===== src/rtl/mips_cpu_muldiv_seq.sv =====
// Iterative HI/LO unit for the MIPS core: 32-step shift-add multiply and
// restoring divide, plus the MTHI/MTLO/MFHI/MFLO moves.
module mips_cpu_muldiv_seq (
  input  logic        clk,
  input  logic        reset,
  input  logic        start,
  input  logic [2:0]  op,
  input  logic [31:0] a,
  input  logic [31:0] b,
  output logic        busy,
  output logic        done,
  output logic        stall,
  output logic [31:0] hi,
  output logic [31:0] lo,
  output logic [31:0] result
);
  typedef enum logic [1:0] {IDLE, MUL, DIV, FIX} state_t;

  state_t      state_reg;
  logic [31:0] hi_reg, lo_reg;
  logic [31:0] acc_reg;   // running product high half / partial remainder
  logic [31:0] wrk_reg;   // multiplier bits, later product low half / dividend, later quotient
  logic [31:0] opnd_reg;  // multiplicand / divisor magnitude
  logic [5:0]  cnt_reg;
  logic        neg_lo_reg, neg_hi_reg, is_div_reg, done_reg;

  logic        is_signed;
  logic [31:0] a_mag, b_mag;
  logic [32:0] mul_sum, div_shift, div_diff;
  logic [63:0] prod_fix;
  logic [31:0] quo_fix, rem_fix;

  assign is_signed = ~op[0];
  assign a_mag     = (is_signed && a[31]) ? -a : a;
  assign b_mag     = (is_signed && b[31]) ? -b : b;

  assign mul_sum   = {1'b0, acc_reg} + (wrk_reg[0] ? {1'b0, opnd_reg} : 33'd0);
  assign div_shift = {acc_reg, wrk_reg[31]};
  assign div_diff  = div_shift - {1'b0, opnd_reg};

  assign prod_fix  = neg_lo_reg ? -{acc_reg, wrk_reg} : {acc_reg, wrk_reg};
  assign quo_fix   = neg_lo_reg ? -wrk_reg : wrk_reg;
  assign rem_fix   = neg_hi_reg ? -acc_reg : acc_reg;

  always_ff @(posedge clk or negedge reset) begin
    if (!reset) begin
      state_reg  <= IDLE;
      hi_reg     <= 32'd0;
      lo_reg     <= 32'd0;
      acc_reg    <= 32'd0;
      wrk_reg    <= 32'd0;
      opnd_reg   <= 32'd0;
      cnt_reg    <= 6'd0;
      neg_lo_reg <= 1'b0;
      neg_hi_reg <= 1'b0;
      is_div_reg <= 1'b0;
      done_reg   <= 1'b0;
    end else begin
      done_reg <= 1'b0;
      case (state_reg)
        IDLE: begin
          if (start) begin
            case (op)
              3'b000, 3'b001: begin
                acc_reg    <= 32'd0;
                wrk_reg    <= b_mag;
                opnd_reg   <= a_mag;
                cnt_reg    <= 6'd0;
                neg_lo_reg <= is_signed & (a[31] ^ b[31]);
                neg_hi_reg <= 1'b0;
                is_div_reg <= 1'b0;
                state_reg  <= MUL;
              end
              3'b010, 3'b011: begin
                acc_reg    <= 32'd0;
                wrk_reg    <= a_mag;
                opnd_reg   <= b_mag;
                cnt_reg    <= 6'd0;
                // A zero divisor leaves the all-ones quotient uncorrected and the
                // remainder equal to |a|, which re-signs back to a itself.
                neg_lo_reg <= is_signed & (a[31] ^ b[31]) & (b != 32'd0);
                neg_hi_reg <= is_signed & a[31];
                is_div_reg <= 1'b1;
                state_reg  <= DIV;
              end
              3'b100:  hi_reg <= a;
              3'b101:  lo_reg <= a;
              default: ;
            endcase
          end
        end
        MUL: begin
          if (cnt_reg == 6'd32) begin
            state_reg <= FIX;
          end else begin
            acc_reg <= mul_sum[32:1];
            wrk_reg <= {mul_sum[0], wrk_reg[31:1]};
            cnt_reg <= cnt_reg + 6'd1;
          end
        end
        DIV: begin
          if (cnt_reg == 6'd32) begin
            state_reg <= FIX;
          end else begin
            if (!div_diff[32]) begin
              acc_reg <= div_diff[31:0];
              wrk_reg <= {wrk_reg[30:0], 1'b1};
            end else begin
              acc_reg <= div_shift[31:0];
              wrk_reg <= {wrk_reg[30:0], 1'b0};
            end
            cnt_reg <= cnt_reg + 6'd1;
          end
        end
        FIX: begin
          if (is_div_reg) begin
            lo_reg <= quo_fix;
            hi_reg <= rem_fix;
          end else begin
            hi_reg <= prod_fix[63:32];
            lo_reg <= prod_fix[31:0];
          end
          done_reg  <= 1'b1;
          cnt_reg   <= 6'd0;
          state_reg <= IDLE;
        end
        default: state_reg <= IDLE;
      endcase
    end
  end

  assign busy   = (state_reg != IDLE);
  assign done   = done_reg;
  assign stall  = start & busy;
  assign hi     = hi_reg;
  assign lo     = lo_reg;
  assign result = (op == 3'b110) ? hi_reg : (op == 3'b111) ? lo_reg : 32'd0;
endmodule


===== config.mk =====
export PLATFORM = ihp-sg13g2
export DESIGN_NAME = mips_cpu_muldiv_seq
export DESIGN_NICKNAME = d
export VERILOG_FILES = /design/src/rtl/mips_cpu_muldiv_seq.sv
export SDC_FILE = /design/constraint.sdc
export NUM_CORES = 1
export LEC_CHECK = 0
export BUFFER_PORTS_ARGS = -buffer_cell sg13g2_buf_4
export CAP_MARGIN = 20
export CORE_AREA = 25 25 245 248
export CTS_BUF_LIST = sg13g2_buf_8
export CTS_CLUSTER_SIZE = 7
export DETAILED_ROUTE_END_ITERATION = 16
export DIE_AREA = 0 0 270 273
export PLACE_DENSITY_LB_ADDON = 0.3
export REMOVE_ABC_BUFFERS = 1
export SLEW_MARGIN = 20
export SYNTH_ARGS = -nofsm -noshare
export SYNTH_HDL_FRONTEND = slang
export SYNTH_SLANG_ARGS = --single-unit

===== constraint.sdc =====
create_clock -name clk -period 3.65 [get_ports clk]
set_input_delay 0.365 -clock clk [delete_from_list [all_inputs] [get_ports clk]]
set_output_delay 0.365 -clock clk [all_outputs]
set_load 0.005 [all_outputs]

==> flow_metrics.tcl, run 1 <==
set metrics [dict create \
    min_period_ps 3250 \
    post_cts_resize_count 0 \
    floorplan.io_pins 169 \
    detailroute.wirelength.metal4_um 7910 \
    reg2reg_slack_ps 400 \
    numCtsBuffers 49 \
    vdd.ir_drop.worst_v 0.0175 \
    clk_transition_reported_paths_ps 30 \
    growth_of_design_area_from_synthesis_to_finish_pct 10.4 \
    cts.hold.buffers_added 0 \
    dominantRegCellSynth "dfrbpq_1" \
    synth_commonest_cells "o21ai_1 (302), buf_1 (298), nor2_1 (251)" \
    die_width_um 270 \
    synth_most_common_cell "o21ai_1" \
    final_cell_area_mm2 0.0327 \
    detail_route.wl_per_cell_um 31.7 \
    crit-reg2reg-capture "acc_reg[30]$_DFFE_PN0P_" \
    maxSlewHeadroom_pct 77.7 \
    setup_total_negative_slack_ps 0 \
    numClockSinks 172 \
    grt_start_max_net_pins 17 \
    critical-path-slowest-cell "a221oi_1" \
    crit_path_cell_trace "buf_1, buf_1, nor2_1, nor4_1, nand4_1, nor4_1, o21ai_1, nand3_1, a221oi_1, a221oi_1, o21ai_1, nand4_1, nand3_1, a21o_1, mux2_1, a22oi_1, a22oi_1" \
    grt_first_pass_wirelength_um 125000 \
    clock-skew-final_ps 14.6 \
    portBuffers 168 \
    ctsHtreeMaxLevel 5 \
    timing.setup.critical_path_class "flop to flop" \
    worstHoldPathType "input pin to flop" \
    diodes 0 \
    setup_ws_ps 396 \
    route.layer.metal2.wl_um 38600 \
    yosys.cell_types.count 33 \
    core.rowCount 58 \
    post_cts.repair.setup_buffers 0 \
    post-route-drc-count 0 \
    cts_tree "built" \
    crit_start "acc_reg[9]$_DFFE_PN0P_" \
    critPathRequiredTime_ps 3830 \
    post-synth-top-area-fraction_pct 28.5 \
    grt_setup_unrepaired "false" \
    viasPerCell 7.12 \
    pre_repair_dr_iteration_count 5 \
    report.power.total_mw 13.2 \
    reg2reg_depth 17 \
    ys.warnings.count 1 \
    fmax_ghz 0.307 \
    critPathBufInv 2 \
    via_count 18600 \
    synth.avg_cell_area_um2 12.1 \
    dieHeight_um 273 \
    wirelength_um 82800 \
    max_fanout_violation_count 1 \
    metal3_wl_um 36100 \
    gp_routability_congestion 0.539 \
    cp.depth 17 \
    dieArea_mm2 0.0737 \
    layout.core_utilization_pct 67.9 \
    ctsLongestPathBuffers 3 \
    cts_root_buf "buf_8" \
    drv_slew 0 \
    final_min_period_over_clock_period_pct 89.1 \
    finalHoldViolCount 0 \
    worstReg2RegStart "acc_reg[9]$_DFFE_PN0P_" \
    first_iter_violations 1678 \
    grt_util_all_layers_pct 14.6 \
    core_area_mm2 0.0481 \
    vias_in_the_first_global_route 17300 \
    critical_path.top_delay_family "simple AND/OR/NAND/NOR gates" \
    synth_cells 2447 \
    violations_in_the_final_reports "max-fanout violations" \
    cp_max_fo 7 \
    crit_arrival_ps 3440 \
    power.leakage_nw 1150 \
    highest-signal-layer "Metal5" \
    run_status "finished with violations" \
    setup.worst_path.end_class "flop" \
    worst_path_largest_cell_delay_ps 300 \
    final_nets 2667 \
    antenna_found_initial 0 \
    placedInstanceArea_mm2 0.0315 \
    globalRouteOverflowTotal 0 \
    critical_path.startpoint_type "flop" \
    drive_above_1_share_pct 8.82 \
    initial_core_util_pct 61.5 \
    synth_sequential_area_ratio_pct 28.5 \
    ys_seq_elements 172 \
    synthesis.area_mm2 0.0296 \
    pre_cts_ws_ps 461 \
    cellPowerDensity_mw_per_mm2 404 \
    final_setup_violations 0 \
    tapCellCount 0 \
    post-synth-top-area-cell "dfrbpq_1" \
    max_slew.worst_pin.slew_ps 558 \
    final_antenna_net_count 0 \
    worstSetupEndpoint "acc_reg[30]$_DFFE_PN0P_" \
    clock_latency_ps 320 \
    detailed_place_hpwl_um 67300 \
    dominant_cells_by_area_after_synthesis "dfrbpq_1 (28%), o21ai_1 (9.3%), buf_1 (7.3%)" \
    max_cap_viol_count 0 \
]
[layout by cell type, fill, tap and decap left out, types with 49 or more instances in the layout]
master	n
xnor2_1	145
buf_8	49
a21oi_1	224
a221oi_1	53
nand2b_1	60
buf_4	168
a22oi_1	86
nor2_1	251
nor2b_1	57
nor3_1	74
nand2_1	241
inv_1	120
xor2_1	68
o21ai_1	302
dfrbpq_1	172
buf_1	242
[area by class of cell]
class | instances | area, um2
clock buffer | 49 | 1160
clock inverter | 12 | 65.3
fill | 2469 | 15400
inverter | 108 | 588
multi-input combinational | 1851 | 18200
sequential | 172 | 8430
timing repair buffer | 415 | 4240
[cells by family after synthesis]
group,Yosys count,synth area share (%)
mux,21,1.29
compound gates,694,23.1
simple gates,923,26.6
flops,172,28.5
buf+inv,424,10.0
xor+xnor,213,10.4
[worst min path at each step]
| stage | depth (start not counted) | start | endpoint |
|---|---|---|---|
| 6_report | 3 | start | state_reg[1]$_DFFE_PN0P_ |
| 5_1_grt | 3 | start | state_reg[1]$_DFFE_PN0P_ |
| 4_1_cts | 3 | start | state_reg[1]$_DFFE_PN0P_ |
| 3_5_place_dp | 2 | opnd_reg[3]$_DFFE_PN0P_ | opnd_reg[3]$_DFFE_PN0P_ |
| 3_3_place_gp | 2 | opnd_reg[3]$_DFFE_PN0P_ | opnd_reg[3]$_DFFE_PN0P_ |
| 2_1_floorplan | 2 | cnt_reg[5]$_DFFE_PN0P_ | cnt_reg[5]$_DFFE_PN0P_ |
[metal layers]
layer / global-route usage (%) / vias up
Metal5: 0 / -
Metal4: 1.07 / 26
Metal3: 22.6 / 1192
Metal2: 36.2 / 8679
Metal1: - / 8676
[per-stage QoR]
stage / std cells / hold WS, ps
finish: 2607 / 249
global route: 2607 / 212
CTS: 2607 / 220
detailed placement: 2546 / 289
global placement: 2546 / 288
floorplan: 2131 / 275
[where the power goes]
group / switching [mW] / total (mW) / internal [mW]
Sequential: 0.785 / 4.60 / 3.82
Clock: 0.632 / 1.63 / 0.994
Combinational: 4.10 / 6.97 / 2.87
Total: 5.51 / 13.2 / 7.68
[worst min-delay path, cell delays in order]
cell and delay, ps:
buf_4 70, a21oi_1 70, nor2_1 30
No activity file was read; power rests on OpenSTA's default activity.
==> run 2, diff against run 1 <==
--- a/config.mk
+++ b/config.mk
@@ -12,6 +12,7 @@
 export CTS_CLUSTER_SIZE = 7
 export DETAILED_ROUTE_END_ITERATION = 16
 export DIE_AREA = 0 0 270 273
+export GPL_TIMING_DRIVEN = 0
 export PLACE_DENSITY_LB_ADDON = 0.3
 export REMOVE_ABC_BUFFERS = 1
 export SLEW_MARGIN = 20
==> flow_metrics.tcl, run 2 (synthesized netlist as in run 1, its figures left out) <==
set metrics [dict create \
    run_status "finished with violations" \
    violations_in_the_final_reports "max-fanout violations" \
    max_fanout_violation_count 1 \
    tapCellCount 0 \
    gp_routability_congestion 0.529 \
    hp-start "a[28]" \
    first_iter_violations 2229 \
    p_int_mw 7.80 \
    critical_path.most_common_cell "buf_1" \
    dieArea_mm2 0.0737 \
    crit-reg2reg-capture "acc_reg[22]$_DFFE_PN0P_" \
    net-switching-power_mw 5.68 \
    pre_repair_dr_iteration_count 5 \
    cellPowerDensity_mw_per_mm2 404 \
    power_frac_seq_pct 33.1 \
    detail_route.wl_per_cell_um 33.1 \
    drv_slew 0 \
    diodes 0 \
    switching_share_pct 42.1 \
    numCtsBuffers 49 \
    numClockSinks 172 \
    critical-path-slowest-cell "dfrbpq_1" \
    via_count 19300 \
    critical_path.startpoint_type "flop" \
    route.layer.metal2.wl_um 39800 \
    grt_start_max_net_pins 17 \
    die_width_um 270 \
    max_cap_viol_count 0 \
    worstReg2RegStart "wrk_reg[0]$_DFFE_PN0P_" \
    final_nets 2751 \
    power.leakage_nw 1120 \
    cts_tree "built" \
    final_antenna_net_count 0 \
    final_min_period_over_clock_period_pct 99.3 \
    cp_max_fo 8 \
    grt_util_all_layers_pct 15.4 \
    globalRouteOverflowTotal 0 \
    maxSlewHeadroom_pct 82.4 \
    crit_start "wrk_reg[0]$_DFFE_PN0P_" \
    vias_in_the_first_global_route 17900 \
    reg2reg_depth 31 \
    growth_of_design_area_from_synthesis_to_finish_pct 12.8 \
    fmax_ghz 0.276 \
    ctsLongestPathBuffers 3 \
    portBuffers 168 \
    setup_ws_ps 25.2 \
    final_setup_violations 0 \
    antenna_found_initial 0 \
    power_frac_clock_pct 12.2 \
    worst_path_largest_cell_delay_ps 250 \
    initial_core_util_pct 61.5 \
    cts.hold.buffers_added 0 \
    comb_power_share_pct 54.7 \
    clock-skew-final_ps 10.2 \
    crit_arrival_ps 3810 \
    cts_root_buf "buf_8" \
    drive_above_1_share_pct 9.18 \
    setup.worst_path.end_class "flop" \
    hold_depth 3 \
    core_area_mm2 0.0481 \
    detailroute.wirelength.metal4_um 10600 \
    dieHeight_um 273 \
    max_slew.worst_pin.slew_ps 441 \
    commonest_non_fill_non_tap_cells_in_the_layout "buf_1 (316), o21ai_1 (302), nor2_1 (251)" \
    post-route-drc-count 0 \
    core.rowCount 58 \
    hold-path-endpoint "hi[28]$_DFFE_PN0P_" \
    critPathRequiredTime_ps 3830 \
    clk_transition_reported_paths_ps 30 \
    viasPerCell 7.17 \
    clock_latency_ps 320 \
    vdd.ir_drop.worst_v 0.0137 \
    ctsHtreeMaxLevel 5 \
    mostFrequentLayoutCell "buf_1" \
    timing.setup.critical_path_class "flop to flop" \
    grt_first_pass_wirelength_um 131000 \
    finalHoldViolCount 0 \
    metal3_wl_um 38400 \
    worstHoldPathType "input pin to flop" \
    detailed_place_hpwl_um 70900 \
    pre_cts_ws_ps -308 \
    wirelength_um 89000 \
    reg2reg_slack_ps 30 \
    min_period_ps 3620 \
    floorplan.io_pins 169 \
    report.power.total_mw 13.5 \
]
[run 2: cell types whose count changed in the layout (fill, tap and decap cells not counted), sizes merged]
cell  before  now
buf      464  548
[run 2: how the worst max path moves through the flow]
stage                              endpoint  slack, ps  cells after the start
global route        acc_reg[22]$_DFFE_PN0P_       -160                     30
floorplan                lo[25]$_DFFE_PN0P_       -810                      5
detailed placement       hi[24]$_DFFE_PN0P_       -310                     16
global placement    acc_reg[26]$_DFFE_PN0P_      -3670                      5
finish              acc_reg[22]$_DFFE_PN0P_         30                     31
CTS                  acc_reg[1]$_DFFE_PN0P_         30                     20
[run 2: routing by layer]
| layer | part of all wire, % | global-route usage, % |
|---|---|---|
| Metal5 | 0.34 | 0 |
| Metal4 | 12 | 2.62 |
| Metal3 | 43 | 23.7 |
| Metal2 | 45 | 37.0 |
[run 2: through the flow]
stage	instances	TNS [ps]	utilization [%]	hold slack (ps)	instance area, um2
after global routing	2691	-218	69.4	223	33400
after floorplan	2131	-40920	-	275	27200
final	2691	0	69.4	249	33400
after global placement	2299	-344680	61.7	288	29700
after CTS	2664	0	68.8	228	33100
after detailed placement	2597	-1780	66.2	302	31800
[run 2: timing repair]
item | 4_1_cts | 5_1_grt
setup buffers | 6 | 27
pin swaps | 2 | 10
gates resized for setup | 1 | 13
setup endpoints to repair | 13 | 32
[run 2: final cells by class]
class                           instances  area [um2]
Clock inverter                         12        65.3
Timing Repair Buffer                  499        4880
Multi-Input combinational cell       1851       18300
Inverter                              108         588
Fill cell                            2391       14700
Clock buffer                           49        1160
Sequential cell                       172        8430
[run 2: critical path, delay by kind of cell, from the launching register on]
family | cells | cell delay (ps)
xor gates and xnor gates | 1 | 100
AOI/OAI and AO/OA | 4 | 530
buffers and inverters | 22 | 2100
and+or+nand+nor | 4 | 500
DFF | 1 | 250
[run 2: power groups by stage]
stage                     Combinational [mW]  Clock [mW]  Sequential (mW)
after floorplan                         4.19           0             4.61
after global placement                  5.77           0             5.03
after detailed placement                6.96           0             4.45
after CTS                               7.02        1.62             4.44
after global routing                    7.97        1.70             4.53
final                                   7.37        1.65             4.47
